**config.mk**
```make
export PLATFORM = asap7
export DESIGN_NAME = pll_lock_sequencer
export DESIGN_NICKNAME = d
export VERILOG_FILES = /design/src/rtl/pll_lock_sequencer.sv
export SDC_FILE = /design/constraint.sdc
export NUM_CORES = 1
export LEC_CHECK = 0
export ABC_CLOCK_PERIOD_IN_PS = 365
export BUFFER_PORTS_ARGS = -buffer_cell BUFx2_ASAP7_75t_R
export CAP_MARGIN = 40
export CORE_ASPECT_RATIO = 0.5
export CORE_MARGIN = 1
export CORE_UTILIZATION = 40
export CORNER = TC
export CTS_CLUSTER_SIZE = 14
export DETAILED_ROUTE_END_ITERATION = 6
export PLACE_DENSITY_LB_ADDON = 0.08
export SLEW_MARGIN = 20
export SYNTH_ARGS = -nofsm -noshare
export SYNTH_HDL_FRONTEND = slang
export SYNTH_SLANG_ARGS = --single-unit
```
**constraint.sdc**
```tcl
# times in ps, capacitances in fF
create_clock -name REFERENCECLK -period 365 [get_ports REFERENCECLK]
set_input_delay 36.5 -clock REFERENCECLK [delete_from_list [all_inputs] [get_ports REFERENCECLK]]
set_output_delay 36.5 -clock REFERENCECLK [all_outputs]
set_load 1 [all_outputs]
```
**src/rtl/pll_lock_sequencer.sv**
```systemverilog
// Power-up and recovery sequencer for an iCE40 PLL: holds the PLL in reset, filters LOCK,
// gates the system reset on a stable lock and falls back to bypass after repeated failures.
`timescale 1ns/1ps
module pll_lock_sequencer #(
    parameter int RST_CYCLES   = 16,
    parameter int LOCK_TIMEOUT = 4096,
    parameter int LOCK_STABLE  = 64,
    parameter int MAX_RETRIES  = 3,
    parameter int CNT_W        = 8
) (
    input  logic             REFERENCECLK,
    input  logic             RESET,
    input  logic             LOCK,
    input  logic             RESTART,
    input  logic             FORCE_BYPASS,
    output logic             PLL_RESETB,
    output logic             PLL_BYPASS,
    output logic             SYS_RESETN,
    output logic             READY,
    output logic             BYPASS_ACTIVE,
    output logic [1:0]       RETRY_COUNT,
    output logic [CNT_W-1:0] LOCK_LOST_COUNT,
    output logic [2:0]       STATE
);

    localparam int RW = $clog2(RST_CYCLES + 1);
    localparam int TW = $clog2(LOCK_TIMEOUT + 1);
    localparam int SW = $clog2(LOCK_STABLE + 1);

    localparam logic [RW-1:0]    RST_LAST = RW'(RST_CYCLES - 1);
    localparam logic [TW-1:0]    TMO_MAX  = TW'(LOCK_TIMEOUT);
    localparam logic [SW-1:0]    STB_MAX  = SW'(LOCK_STABLE);
    localparam logic [CNT_W-1:0] LOST_MAX = '1;

    typedef enum logic [2:0] {
        S_RESET_HOLD  = 3'd0,
        S_WAIT_LOCK   = 3'd1,
        S_LOCK_FILTER = 3'd2,
        S_RUN         = 3'd3,
        S_BYPASS      = 3'd4
    } state_t;

    state_t           state_reg, state_next;
    logic [1:0]       lock_pipe_reg;
    logic [RW-1:0]    rst_cnt_reg, rst_cnt_next;
    logic [TW-1:0]    tmo_cnt_reg, tmo_cnt_next, tmo_inc;
    logic [SW-1:0]    stb_cnt_reg, stb_cnt_next, stb_inc;
    logic [1:0]       retry_reg, retry_next;
    logic [2:0]       retry_inc;
    logic [CNT_W-1:0] lost_reg, lost_next;
    logic             sys_resetn_reg, sys_resetn_next;
    logic             pll_resetb_reg, pll_bypass_reg, ready_reg, bypass_active_reg;
    logic             lock_sync;
    logic             fail;

    // LOCK comes straight from the PLL analog block, so bring it in through two flops
    always_ff @(posedge REFERENCECLK or negedge RESET) begin
        if (!RESET) begin
            lock_pipe_reg <= 2'b00;
        end else begin
            lock_pipe_reg <= {lock_pipe_reg[0], LOCK};
        end
    end

    assign lock_sync = lock_pipe_reg[1];

    always_comb begin
        state_next      = state_reg;
        rst_cnt_next    = '0;
        tmo_cnt_next    = '0;
        stb_cnt_next    = '0;
        retry_next      = retry_reg;
        lost_next       = lost_reg;
        sys_resetn_next = 1'b0;
        fail            = 1'b0;
        tmo_inc         = tmo_cnt_reg + 1'b1;
        stb_inc         = stb_cnt_reg + 1'b1;
        retry_inc       = {1'b0, retry_reg} + 3'd1;

        if (RESTART) begin
            state_next = S_RESET_HOLD;
            retry_next = '0;
        end else if (FORCE_BYPASS && (state_reg != S_BYPASS)) begin
            state_next = S_BYPASS;
        end else begin
            case (state_reg)
                S_RESET_HOLD: begin
                    if (rst_cnt_reg == RST_LAST) begin
                        state_next = S_WAIT_LOCK;
                    end else begin
                        rst_cnt_next = rst_cnt_reg + 1'b1;
                    end
                end
                S_WAIT_LOCK: begin
                    tmo_cnt_next = tmo_inc;
                    if (tmo_inc == TMO_MAX) begin
                        fail = 1'b1;
                    end else if (lock_sync) begin
                        state_next = S_LOCK_FILTER;
                    end
                end
                S_LOCK_FILTER: begin
                    // the attempt deadline keeps running across filter dropouts
                    tmo_cnt_next = tmo_inc;
                    if (lock_sync) begin
                        stb_cnt_next = stb_inc;
                    end
                    if (lock_sync && (stb_inc == STB_MAX)) begin
                        state_next      = S_RUN;
                        retry_next      = '0;
                        sys_resetn_next = 1'b1;
                    end else if (tmo_inc == TMO_MAX) begin
                        fail = 1'b1;
                    end else if (!lock_sync) begin
                        state_next = S_WAIT_LOCK;
                    end
                end
                S_RUN: begin
                    if (!lock_sync) begin
                        state_next = S_RESET_HOLD;
                        if (lost_reg != LOST_MAX) begin
                            lost_next = lost_reg + 1'b1;
                        end
                    end else begin
                        sys_resetn_next = 1'b1;
                    end
                end
                S_BYPASS: begin
                    // settle delay on the bypass clock before releasing the system
                    if (sys_resetn_reg || (rst_cnt_reg == RST_LAST)) begin
                        sys_resetn_next = 1'b1;
                    end else begin
                        rst_cnt_next = rst_cnt_reg + 1'b1;
                    end
                end
                default: begin
                    state_next = S_RESET_HOLD;
                end
            endcase
        end

        if (fail) begin
            retry_next = (retry_reg == 2'd3) ? 2'd3 : (retry_reg + 2'd1);
            state_next = (int'(retry_inc) >= MAX_RETRIES) ? S_BYPASS : S_RESET_HOLD;
        end
    end

    always_ff @(posedge REFERENCECLK or negedge RESET) begin
        if (!RESET) begin
            state_reg         <= S_RESET_HOLD;
            rst_cnt_reg       <= '0;
            tmo_cnt_reg       <= '0;
            stb_cnt_reg       <= '0;
            retry_reg         <= '0;
            lost_reg          <= '0;
            sys_resetn_reg    <= 1'b0;
            ready_reg         <= 1'b0;
            pll_resetb_reg    <= 1'b0;
            pll_bypass_reg    <= 1'b0;
            bypass_active_reg <= 1'b0;
        end else begin
            state_reg         <= state_next;
            rst_cnt_reg       <= rst_cnt_next;
            tmo_cnt_reg       <= tmo_cnt_next;
            stb_cnt_reg       <= stb_cnt_next;
            retry_reg         <= retry_next;
            lost_reg          <= lost_next;
            sys_resetn_reg    <= sys_resetn_next;
            ready_reg         <= sys_resetn_next;
            pll_resetb_reg    <= (state_next != S_RESET_HOLD);
            pll_bypass_reg    <= (state_next == S_BYPASS);
            bypass_active_reg <= (state_next == S_BYPASS);
        end
    end

    assign PLL_RESETB      = pll_resetb_reg;
    assign PLL_BYPASS      = pll_bypass_reg;
    assign SYS_RESETN      = sys_resetn_reg;
    assign READY           = ready_reg;
    assign BYPASS_ACTIVE   = bypass_active_reg;
    assign RETRY_COUNT     = retry_reg;
    assign LOCK_LOST_COUNT = lost_reg;
    assign STATE           = state_reg;

endmodule

```
Word level (Yosys, flattened, before mapping)
Cells that the tools add are included.
{ "totals": {"register_bits": 43, "inputBits": 5, "out_inout_bits": 18, "wordCells": 83} }
{ "op_classes": {"add_sub_neg": 6, "magnitude_cmp": 1, "n_eq_ne": 12, "mux": 41, "bitwise": 3, "reduce_logical": 10} }
{ "op_table": {"columns": ["op", "n"], "rows": [
  ["$mux W13", 3],
  ["$mux W3", 11],
  ["$mux W7", 4],
  ["$mux W5", 4],
  ["$pmux W3 S5", 1],
  ["$add A13 B1 Y13 const B", 1],
  ["$eq A13 B13 Y1 const B", 1],
  ["$mux W2", 6],
  ["$pmux W5 S2", 1],
  ["$mux W1", 9],
  ["$reduce_bool A3 Y1", 3],
  ["$add A8 B1 Y8 const B", 1],
  ["$ne A8 B8 Y1 const B", 1],
  ["$add A7 B1 Y7 const B", 1],
  ["$eq A7 B7 Y1 const B", 1],
  ["$eq A3 B2 Y1 const B", 2],
  ["$eq A3 B3 Y1 const B", 2],
  ["$ne A3 B3 Y1 const B", 2],
  ["$add A5 B1 Y5 const B", 1],
  ["$eq A5 B4 Y1 const B", 1],
  ["$reduce_and A5 Y1", 1],
  ["$add A2 B1 Y3 const B", 1],
  ["$eq A3 B1 Y1 const B", 1],
  ["$ge A3 B2 Y1 const B", 1],
  ["10 further kinds", 13]
]} }

Logic depth before layout (Yosys ltp)
Gate-level depths: netlist (run 1).
{ "depth": {"word_depth": 9, "ltp_mapped": 7, "depth_no_buf": 6} }

Least setup slack after synthesis (run 1)
OpenSTA, ideal clock, no wires.
{ "synth_path": {"path_kind": "reg2reg", "start": "reg tmo_cnt_reg[0]", "end": "reg tmo_cnt_reg[12]", "setup_time_ps": 18.5, "arrival_time_ps": 308.2, "t_required_ps": 346.5, "path_slack_ps": 38.3, "path_stages_with_launch": 8, "n_path_buf": 1, "synth_period_minus_slack_ps": 326.7, "path_cell_list": "DFFASRHQNx1 -> OR5x1 -> OR4x1 -> BUFx3 -> OR4x1 -> OR2x2 -> XNOR2x1 -> AND2x4"} }
{ "synth_via": {"elab_chain_len": 4} }
{ "synth_rtl": {"columns": ["element", "line", "rtl"], "rows": [
  ["start, declared", "46", "logic [TW-1:0] tmo_cnt_reg, tmo_cnt_next, tmo_inc;"],
  ["start signal, assigned", "164", "tmo_cnt_reg <= tmo_cnt_next;"],
  ["$add A13 B1 Y13", "76", "tmo_inc = tmo_cnt_reg + 1'b1;"],
  ["$mux W13", "86", "case (state_reg)"],
  ["$mux W13", "83", "end else if (FORCE_BYPASS && (state_reg != S_BYPASS)) begin"],
  ["$mux W13", "80", "if (RESTART) begin"],
  ["named net tmo_cnt_next[12]", "46", null]
]} }
The timed path passes the listed nets, and every way through them passes these cells.
A chain may end at the register's enable or synchronous reset.

Worst setup path after layout (run 1)
{ "layout_path": {"start": "reg tmo_cnt_reg[2]", "end": "reg tmo_cnt_reg[12]"} }
The elaborated chain is that of the path after synthesis.

==> metrics.md, run 1 <==
| Metric | Value |
|---|---|
| Outcome | `finished, final reports clean` |
| Post-placement worst setup slack | `36.7 ps` |
| Routed WL | `491 um` |
| Synth Cell Area | `30.5 um2` |
| Worst Reg-to-Reg Cells | `6` |
| Initial standard-cell utilization of the core | `41.7%` |
| Worst-skew pair later-pin latency | `56 ps` |
| Most used standard cells in the synthesized netlist | `DFFASRHQNx1_ASAP7_75t_R, INVx1_ASAP7_75t_R, AND3x1_ASAP7_75t_R` |
| Number of global-route vias before repair | `1864` |
| RR Endpoint | `tmo_cnt_reg[12]$_DFF_PN0_` |
| Register-to-register setup slack | `32 ps` |
| Fraction of final layout cells with drive strength greater than 1 | `30.4%` |
| Final hold viol count | `0` |
| GRT Total Usage | `5.48%` |
| Arrival time reported for the critical path endpoint | `372 ps` |
| Dominant synthesized flop cell | `DFFASRHQNx1_ASAP7_75t_R` |
| Post-route core utilization | `49.0%` |
| Synthesis warning total | `1` |
| Max FFs per register | `13` |
| Number of antenna diodes | `0` |
| Sequential fraction of the synthesis area | `52.1%` |
| IO Count | `23` |
| Vias | `1980` |
| Power consumption | `0.177 mW` |
| Headroom to the max-slew limit | `37.5%` |
| Fraction of registers with async set or reset after synthesis | `100%` |
| Share of the clock period used by the worst path | `91.3%` |
| Average wire length per cell after detail routing | `1.56 um` |
| Clock transition at the register clock pins on the worst setup and hold paths after CTS | `22 ps` |
| Nature of the critical path endpoint | `register` |
| Synthesis-to-finish area growth | `17.4%` |
| Top area cells in the synthesized netlist | `DFFASRHQNx1_ASAP7_75t_R, AND3x1_ASAP7_75t_R, NAND2x1_ASAP7_75t_R, AND2x2_ASAP7_75t_R, OR3x1_ASAP7_75t_R` |
| Number of hold-repair buffers added at the cts stage | `2` |
| Number of max-cap violations | `0` |
| Count of buffers added by post-CTS timing repair for setup | `0` |
| Routed via count divided by cell count | `6.31` |
| Static leakage | `24.8 nW` |
| Power per standard cell area | `4930 nW/um2` |
| Number of library cell types mapped by synthesis | `26` |
| Peak supply drop | `0.00172 V` |
| Hold Worst Slack | `6.67 ps` |
| Inst Count DP | `305` |
| Post-route design area | `35.8 um2` |
| Maximum fanout along the worst path | `8` |
| Number of buffers created by CTS | `5` |
| Worst hold-check path type | `input port to asynchronous set/reset pin` |
| Launch point of the worst reg-to-reg path | `tmo_cnt_reg[2]$_DFF_PN0_` |
| Synthesized area per cell | `0.152 um2` |
| CTS tree | `done` |
| Count of input and output buffers | `22` |
| Fin Setup TNS | `0 ps` |
| CTS Root Buffer Type | `BUFx4_ASAP7_75t_R` |
| Fraction of post-synthesis cell area in the top cell type by area | `52.1%` |
| Half-perimeter wire length after detailed placement | `363 um` |
| Maximum clock rate | `3000 MHz` |
| Setup crit start kind | `register` |
| Max Clock Skew | `3.34 ps` |
| Post-Synthesis Cells | `201` |
| Top-count cell post-synth | `DFFASRHQNx1_ASAP7_75t_R` |
| # nets final | `275` |
| Placer Congestion | `0.523` |
| Post-route DRC | `0` |
| Die area | `117 um2` |
| Data required time of the critical path | `404 ps` |
| Number of nets with antenna violations after detailed routing | `0` |
| Starting DRC count in detailed routing | `59` |
| Worst Slack Setup Final | `31.7 ps` |
| Site row count | `22` |
| Final cell count without fillers | `314` |
| First-pass GRT wire length | `832 um` |
| Number of synthesized register bits | `42` |
| Maximum clock path buffer count | `2` |
| Cts repair resizes | `0` |
| Pin count of the biggest net entering global routing | `43` |
| Unrepaired setup endpoints after global routing | `no` |
| Die boundary width | `14.4 um` |
| GRT overflow | `0` |
| H-tree depth reported by CTS | `2` |
| Worst-Margin Slew | `200 ps` |
| Die Y | `8.18 um` |
| Critical path class | `register to register` |
| Initial DRT Pass Iterations | `4` |
| Clock period minus final worst setup slack | `333 ps` |
| Post-synth top area cell | `DFFASRHQNx1_ASAP7_75t_R` |
| Placement Cell Area | `35.0 um2` |
| Final max-slew violation count | `0` |
| Finish-stage setup viols | `0` |
| Clock Sinks | `42` |
| Core Footprint | `73.1 um2` |
## final cells by class
type / count / area, um2
Sequential cell: 42 / 15.9
Multi-Input combinational cell: 128 / 13.0
Tie cell: 42 / 1.84
Inverter: 22 / 0.977
Tap cell: 44 / 1.28
Clock buffer: 7 / 0.656
Timing Repair Buffer: 29 / 2.19
Fill cell: 403 / 37.3
## worst max-delay path: stages, from the launching register on
cell and delay (ps):
DFFASRHQNx1_ASAP7_75t_R 71, OR5x1_ASAP7_75t_R 63, OR4x1_ASAP7_75t_R 64, OR4x1_ASAP7_75t_R 52, OR2x2_ASAP7_75t_R 31, XNOR2x1_ASAP7_75t_R 14, AND2x4_ASAP7_75t_R 20
## how the worst max path moves through the flow
stage	start	endpoint	slack, ps	cells past startpoint
finish	tmo_cnt_reg[2]$_DFF_PN0_	tmo_cnt_reg[12]$_DFF_PN0_	32	6
global route	tmo_cnt_reg[2]$_DFF_PN0_	tmo_cnt_reg[12]$_DFF_PN0_	23	6
CTS	tmo_cnt_reg[2]$_DFF_PN0_	tmo_cnt_reg[12]$_DFF_PN0_	32	6
detailed placement	tmo_cnt_reg[2]$_DFF_PN0_	tmo_cnt_reg[12]$_DFF_PN0_	37	6
global placement	tmo_cnt_reg[2]$_DFF_PN0_	tmo_cnt_reg[12]$_DFF_PN0_	40	6
floorplan	tmo_cnt_reg[0]$_DFF_PN0_	tmo_cnt_reg[12]$_DFF_PN0_	38	7
## where the power goes
| group | switching (mW) | internal [mW] | leakage, nW |
|---|---|---|---|
| Sequential | 0.00249 | 0.0847 | 6.33 |
| Combinational | 0.0117 | 0.00725 | 17.7 |
| Clock | 0.0403 | 0.0303 | 0.733 |
## cells by family after synthesis
| logic type | Yosys count | synth area share (%) |
|---|---|---|
| compound gates | 25 | 9.07 |
| xor+xnor | 11 | 5.83 |
| buf+inv | 30 | 5.21 |
| flops | 42 | 52.1 |
| other cells | 1 | 0.143 |
| simple gates | 92 | 27.6 |
## cells in the final DEF (no fill, tap or decap), drive strengths merged, types with 4 or more instances in the layout
cell type and instances:
OR4 10, NOR2 6, DFFASRHQN 42, INV 22, XNOR2 7, OAI21 7, AND2 14, OR3 12
OA211 5, XOR2 4, NAND2 15, OA21 6, TIEHI 42, BUF 36, OR2 9, AND3 20
## metal layers
layer | GRT usage, % | up-vias | wire [um]
M6 | 0 | 0 | 0
M5 | 1.90 | 0 | 16
M3 | 9.93 | 78 | 228
M2 | 12.7 | 1117 | 211
M1 | - | 761 | -
M4 | 2.47 | 24 | 33
M7 | 0 | - | 0
No activity file was read; power rests on OpenSTA's default activity.
==> run 2, diff against run 1 <==
- ABC_AREA: default -> 1
- ABC_CLOCK_PERIOD_IN_PS: 365 -> default
- SLEW_MARGIN: 20 -> 25
==> metrics.md, run 2 <==
| Metric | Value |
|---|---|
| Routed WL | `555 um (+13%)` |
| Critical path class | `register to register` |
| Synthesis warning total | `1 (unchanged)` |
| Share of synthesized cell area in full adder, half adder and majority cells | `0% (unchanged)` |
| Die boundary width | `15.2 um (+6.0%)` |
| Number of max-cap violations | `0 (unchanged)` |
| Number of library cell types mapped by synthesis | `30 (+15%)` |
| Maximum fanout along the worst path | `8 (unchanged)` |
| Fraction of final layout cells with drive strength greater than 1 | `21.4% (-9.0 points)` |
| Synthesis-to-finish area growth | `14.7%` |
| RR Endpoint | `PLL_RESETB$_DFF_PN0_` |
| Count of input and output buffers | `22 (unchanged)` |
| Initial standard-cell utilization of the core | `40.9% (-0.80 points)` |
| Stage delay of the slowest cell on the critical path | `106 ps (+35 ps)` |
| Number of nets with antenna violations after detailed routing | `0 (unchanged)` |
| First-pass GRT wire length | `954 um (+15%)` |
| Number of hold-repair buffers added at the cts stage | `2 (unchanged)` |
| Worst-Margin Slew | `192 ps (-8.56 ps)` |
| Worst path cell trace | `INVx6, NAND3x1, AOI21x1, NAND2x2, NOR2x2, AOI21x1, OAI21x1, NAND3x2` |
| Worst-skew pair later-pin latency | `56 ps (about the same)` |
| Worst-path cell with the longest stage delay | `DFFASRHQNx1_ASAP7_75t_R` |
| Headroom to the max-slew limit | `40.1% (+2.7 points)` |
| Vias | `2145 (+8.3%)` |
| Core Footprint | `85.4 um2 (+17%)` |
| Most frequent cells in the layout | `DFFASRHQNx1_ASAP7_75t_R, TIEHIx1_ASAP7_75t_R, INVx1_ASAP7_75t_R` |
| Post-placement worst setup slack | `61.2 ps (+24.4 ps)` |
| Clock Sinks | `42 (unchanged)` |
| Launch point of the worst reg-to-reg path | `BYPASS_ACTIVE$_DFF_PN0_` |
| Capturing instance or port of the critical path | `PLL_RESETB$_DFF_PN0_` |
| # nets final | `318 (+16%)` |
| Clock period minus final worst setup slack | `302 ps (-31.7 ps)` |
| Post-synth top area cell | `DFFASRHQNx1_ASAP7_75t_R` |
| Unrepaired setup endpoints after global routing | `no` |
| Synth Cell Area | `35.0 um2 (+15%)` |
| Register-to-register setup slack | `63 ps (+32 ps)` |
| Synthesized area per cell | `0.143 um2 (-6.0%)` |
| Setup crit start kind | `register` |
| Pin count of the biggest net entering global routing | `43 (unchanged)` |
| CTS Root Buffer Type | `BUFx4_ASAP7_75t_R` |
| Static leakage | `27.7 nW (+12%)` |
| Routed via count divided by cell count | `5.94 (-5.8%)` |
| Most used standard cells in the synthesized netlist | `DFFASRHQNx1_ASAP7_75t_R, INVx1_ASAP7_75t_R, NOR2x1_ASAP7_75t_R` |
| Average wire length per cell after detail routing | `1.54 um (-1.7%)` |
| Area fraction in and, or, nand and nor cells after synthesis | `33.7% (+6.1 points)` |
| Post-synthesis share of cell area spent on xor and xnor gates | `2.88% (-2.9 points)` |
| Maximum clock path buffer count | `2 (unchanged)` |
| CTS tree | `done` |
| Outcome | `finished, final reports clean` |
| Launch point of the worst path | `BYPASS_ACTIVE$_DFF_PN0_` |
| Worst Reg-to-Reg Cells | `8 (+2)` |
| Post-synthesis compound-gate area fraction | `10.2% (+1.1 points)` |
| Worst hold-check path type | `input port to asynchronous set/reset pin` |
| Crit-path most repeated cell | `AOI21x1_ASAP7_75t_R` |
| Final max-slew violation count | `0 (unchanged)` |
| Placer Congestion | `0.556 (+6.3%)` |
| Data required time of the critical path | `403 ps (about the same)` |
| IO Count | `23 (unchanged)` |
| Number of buffers created by CTS | `5 (unchanged)` |
| Worst Slack Setup Final | `63.4 ps (+31.7 ps)` |
| Sequential fraction of the synthesis area | `45.5% (-6.6 points)` |
| Max FFs per register | `13 (unchanged)` |
| Finish-stage setup viols | `0 (unchanged)` |
| CP bufs+invs | `1 (+1)` |
| Peak supply drop | `0.00150 V (-12%)` |
| Nature of the critical path endpoint | `register` |
| Die Y | `8.61 um (+5.3%)` |
| GRT overflow | `0 (unchanged)` |
| Max Clock Skew | `3.17 ps (-0.176 ps)` |
| Number of global-route vias before repair | `2088 (+12%)` |
| Number of synthesized register bits | `42 (unchanged)` |
| Post-Synthesis Cells | `245 (+22%)` |
| Die area | `131 um2 (+12%)` |
| Starting DRC count in detailed routing | `40 (-32%)` |
| Share of the clock period used by the worst path | `82.6% (-8.7 points)` |
| Clock transition at the register clock pins on the worst setup and hold paths after CTS | `23 ps (about the same)` |
| Count of buffers added by post-CTS timing repair for setup | `0 (unchanged)` |
| H-tree depth reported by CTS | `2 (unchanged)` |
| Number of stages on the worst setup path | `8 (+2)` |
| Site row count | `24 (+9.1%)` |
| Cts repair resizes | `0 (unchanged)` |
| Dominant synthesized flop cell | `DFFASRHQNx1_ASAP7_75t_R` |
| Post-route DRC | `0 (unchanged)` |
| Initial DRT Pass Iterations | `3 (-1)` |
| Final hold viol count | `0 (unchanged)` |
| Top area cells in the synthesized netlist | `DFFASRHQNx1_ASAP7_75t_R, NOR2x1_ASAP7_75t_R, NAND2x1_ASAP7_75t_R, AND3x1_ASAP7_75t_R, INVx1_ASAP7_75t_R` |
| Arrival time reported for the critical path endpoint | `340 ps (-32 ps)` |
| Power per standard cell area | `4330 nW/um2 (-12%)` |
| Fin Setup TNS | `0 ps (unchanged)` |
| Number of antenna diodes | `0 (unchanged)` |
| Top-count cell post-synth | `DFFASRHQNx1_ASAP7_75t_R` |
| Maximum clock rate | `3320 MHz (+11%)` |
| Half-perimeter wire length after detailed placement | `423 um (+16%)` |
| Critical path's top delay family | `flip-flops` |
| Largest family of logic cells by synthesized area | `simple AND/OR/NAND/NOR gates` |
| Placement Cell Area | `39.3 um2 (+12%)` |
| Fraction of registers with async set or reset after synthesis | `100% (unchanged)` |
| Fraction of post-synthesis cell area in the top cell type by area | `45.5% (-6.6 points)` |
| Post-route design area | `40.1 um2 (+12%)` |
| GRT Total Usage | `5.67% (+0.19 points)` |
[run 2: worst min path at each step]
stage | startpoint | end | slack [ps] | cells past startpoint
5_1_grt | LOCK | lock_pipe_reg[0]$_DFF_PN0_ | 9 | 3
4_1_cts | LOCK | lock_pipe_reg[0]$_DFF_PN0_ | 11 | 3
6_report | RESET | tmo_cnt_reg[6]$_DFF_PN0_ | 12 | 1
2_1_floorplan | RESET | BYPASS_ACTIVE$_DFF_PN0_ | 15 | 0
3_3_place_gp | LOCK | lock_pipe_reg[0]$_DFF_PN0_ | 42 | 1
3_5_place_dp | LOCK | lock_pipe_reg[0]$_DFF_PN0_ | 42 | 1
[run 2: report_power, final]
part / internal (mW) / switching [mW] / leakage [nW]
clock network: 0.0303 / 0.0424 / 0.733
registers: 0.0818 / 0.00207 / 6.29
logic: 0.00474 / 0.0121 / 20.7
total: 0.117 / 0.0567 / 27.7
[run 2: metrics by stage]
stage | power, mW | util (%) | cells | hold WS (ps)
final | 0.174 | 47.0 | 361 | 11.9
after global routing | 0.180 | 47.0 | 361 | 8.74
after CTS | 0.176 | 47.0 | 361 | 10.8
after detailed placement | 0.103 | 46.0 | 352 | 42.0
after global placement | 0.103 | 46.0 | 352 | 42.0
after floorplan | 0.0988 | - | 286 | 15.3
[run 2: worst reg2reg max path: stages, from the launching register on]
cell	delay, ps
DFFASRHQNx1_ASAP7_75t_R	106
INVx6_ASAP7_75t_R	23
NAND3x1_ASAP7_75t_R	23
AOI21x1_ASAP7_75t_R	27
NAND2x2_ASAP7_75t_R	25
NOR2x2_ASAP7_75t_R	17
AOI21x1_ASAP7_75t_R	21
OAI21x1_ASAP7_75t_R	26
NAND3x2_ASAP7_75t_R	17
[run 2: cell type report]
cell class	count	area, um2
fill	469	45.3
multi-input combinational	154	16.4
sequential	42	15.9
inverter	43	2.07
timing repair buffer	25	1.84
tie	42	1.84
tap	48	1.40
clock buffer	7	0.656
[run 2: cells by family after synthesis]
group | count (synthesis)
flops | 42
simple gates | 114
xor+xnor | 6
compound gates | 34
buf+inv | 48
other cells | 1
[run 2: per-layer routing]
| layer | share of wire (%) | vias to the layer above | routed length (um) | global-route usage (%) |
|---|---|---|---|---|
| M5 | 2.9 | 0 | 16 | 1.49 |
| M4 | 4.3 | 25 | 24 | 2.29 |
| M1 | - | 841 | - | - |
| M2 | 44 | 1214 | 242 | 13.0 |
| M7 | 0 | - | 0 | 0 |
| M6 | 0 | 0 | 0 | 0 |
| M3 | 49 | 65 | 271 | 10.8 |
==> run 3, diff against run 2 <==
- clock period: 365 -> 300 ps (I/O delays scaled with it)
==> metrics.md, run 3 (synthesis results as in run 2) <==
| Metric | Value |
|---|---|
| Clock period minus final worst setup slack | `273 ps (-29.0 ps)` |
| Post-route core utilization | `47.6% (+0.61 points)` |
| Power per standard cell area | `5200 nW/um2 (+20%)` |
| Finish-stage setup viols | `0 (unchanged)` |
| Worst hold-check path type | `input port to asynchronous set/reset pin` |
| Inst Count DP | `358 (+1.7%)` |
| Starting DRC count in detailed routing | `18 (-55%)` |
| # nets final | `324 (+1.9%)` |
| Worst Reg-to-Reg Cells | `8 (unchanged)` |
| Die Y | `8.61 um (unchanged)` |
| Post-placement worst setup slack | `22.3 ps (-38.9 ps)` |
| Die boundary width | `15.2 um (unchanged)` |
| Max Clock Skew | `3.22 ps (+0.0588 ps)` |
| Final cell count without fillers | `367 (+1.7%)` |
| Number of nets with antenna violations after detailed routing | `0 (unchanged)` |
| Peak supply drop | `0.00149 V (-0.81%)` |
| H-tree depth reported by CTS | `2 (unchanged)` |
| Worst path cell trace | `NOR2x2, NAND2x2, NOR2x1, NAND2x2, NOR2x2, AOI21x1, OAI21x1, NAND3x2` |
| Number of stages on the worst setup path | `8 (unchanged)` |
| Cts repair resizes | `0 (unchanged)` |
| Routed WL | `572 um (+3.1%)` |
| Hold Worst Slack | `5.16 ps (-6.76 ps)` |
| Post-route DRC | `0 (unchanged)` |
| Final hold viol count | `0 (unchanged)` |
| CP bufs+invs | `0 (-1)` |
| Static leakage | `28.7 nW (+3.4%)` |
| Worst Slack Setup Final | `27.4 ps (-36.0 ps)` |
| Stage delay of the slowest cell on the critical path | `75 ps (-31 ps)` |
| Fraction of final layout cells with drive strength greater than 1 | `22.9% (+1.5 points)` |
| Headroom to the max-slew limit | `41.5% (+1.3 points)` |
| Maximum clock rate | `3670 MHz (+11%)` |
| Number of max-cap violations | `0 (unchanged)` |
| Post-route design area | `40.6 um2 (+1.3%)` |
| Half-perimeter wire length after detailed placement | `445 um (+5.1%)` |
| Worst-Margin Slew | `187 ps (-4.25 ps)` |
| Average wire length per cell after detail routing | `1.56 um (+1.4%)` |
| Number of antenna diodes | `0 (unchanged)` |
| Initial standard-cell utilization of the core | `40.9% (unchanged)` |
| Register-to-register setup slack | `27 ps (-36 ps)` |
| Launch point of the worst reg-to-reg path | `tmo_cnt_reg[1]$_DFF_PN0_` |
| Pin count of the biggest net entering global routing | `43 (unchanged)` |
| IO Count | `23 (unchanged)` |
| Number of global-route vias before repair | `2095 (+0.34%)` |
| Maximum clock path buffer count | `2 (unchanged)` |
| Count of buffers added by post-CTS timing repair for setup | `0 (unchanged)` |
| Most frequent cells in the layout | `DFFASRHQNx1_ASAP7_75t_R, TIEHIx1_ASAP7_75t_R, INVx1_ASAP7_75t_R` |
| Count of input and output buffers | `22 (unchanged)` |
| Synthesis-to-finish area growth | `16.2%` |
| Placement Cell Area | `39.8 um2 (+1.3%)` |
| Share of the clock period used by the worst path | `90.9% (+8.2 points)` |
| Clock transition at the register clock pins on the worst setup and hold paths after CTS | `23 ps (about the same)` |
| Arrival time reported for the critical path endpoint | `312 ps (-28 ps)` |
| CTS tree | `done` |
| First-pass GRT wire length | `966 um (+1.3%)` |
| Fin Setup TNS | `0 ps (unchanged)` |
| Setup crit start kind | `register` |
| Maximum fanout along the worst path | `4 (-4)` |
| Die area | `131 um2 (unchanged)` |
| Worst-skew pair later-pin latency | `57 ps (about the same)` |
| Vias | `2164 (+0.89%)` |
| Critical path class | `register to register` |
| GRT Total Usage | `5.86% (+0.20 points)` |
| Critical path's top delay family | `simple AND/OR/NAND/NOR gates` |
| Initial DRT Pass Iterations | `3 (unchanged)` |
| Worst-path cell with the longest stage delay | `DFFASRHQNx1_ASAP7_75t_R` |
| Routed via count divided by cell count | `5.90 (-0.76%)` |
| Number of buffers created by CTS | `5 (unchanged)` |
| Power consumption | `0.211 mW (+22%)` |
| Core Footprint | `85.4 um2 (unchanged)` |
| Nature of the critical path endpoint | `register` |
| GRT overflow | `0 (unchanged)` |
| CTS Root Buffer Type | `BUFx4_ASAP7_75t_R` |
| Final max-slew violation count | `0 (unchanged)` |
| Unrepaired setup endpoints after global routing | `no` |
| Clock Sinks | `42 (unchanged)` |
| RR Endpoint | `PLL_RESETB$_DFF_PN0_` |
| Site row count | `24 (unchanged)` |
| Max FFs per register | `13 (unchanged)` |
| Placer Congestion | `0.545 (-2.0%)` |
| Outcome | `finished, final reports clean` |
| Data required time of the critical path | `339 ps (-64 ps)` |
run 3: final cells by class:
cell class                      count  area (um2)
Tie cell                           42        1.84
Tap cell                           48        1.40
Timing Repair Buffer               31        2.36
Fill cell                         473        44.8
Sequential cell                    42        15.9
Clock buffer                        7       0.656
Multi-Input combinational cell    154        16.4
Inverter                           43        2.07
run 3: per-layer routing:
metal	track usage, %	up-vias	wire, um
M7	0	-	0
M6	0	0	0
M5	2.35	0	22
M4	2.35	24	32
M3	11.0	80	275
M2	13.1	1207	243
M1	-	853	-
run 3: repair_timing:
| item | CTS | global route |
|---|---|---|
| hold buffers | 2 | 0 |
| setup endpoints to repair | 0 | 0 |
| hold endpoints to repair | 1 | 0 |
run 3: worst max path at each step:
stage	to	startpoint	slack, ps
after global routing	PLL_RESETB$_DFF_PN0_	tmo_cnt_reg[1]$_DFF_PN0_	13
after global placement	PLL_RESETB$_DFF_PN0_	tmo_cnt_reg[1]$_DFF_PN0_	27
after detailed placement	PLL_RESETB$_DFF_PN0_	tmo_cnt_reg[1]$_DFF_PN0_	22
final	PLL_RESETB$_DFF_PN0_	tmo_cnt_reg[1]$_DFF_PN0_	27
after CTS	PLL_RESETB$_DFF_PN0_	tmo_cnt_reg[1]$_DFF_PN0_	26
after floorplan	PLL_RESETB$_DFF_PN0_	STATE[0]$_DFF_PN0_	21
run 3: where the power goes:
group | total [mW] | switching (mW) | internal [mW]
sequential | 0.101 | 0.00116 | 0.0995
combinational | 0.0230 | 0.0164 | 0.00661
clock | 0.0876 | 0.0507 | 0.0368
total | 0.211 | 0.0683 | 0.143
run 3: worst register-to-register path, stage delays in order, from the launching register on:
cell	delay, ps
DFFASRHQNx1_ASAP7_75t_R	75
NOR2x2_ASAP7_75t_R	24
NAND2x2_ASAP7_75t_R	22
NOR2x1_ASAP7_75t_R	26
NAND2x2_ASAP7_75t_R	27
NOR2x2_ASAP7_75t_R	20
AOI21x1_ASAP7_75t_R	20
OAI21x1_ASAP7_75t_R	25
NAND3x2_ASAP7_75t_R	16
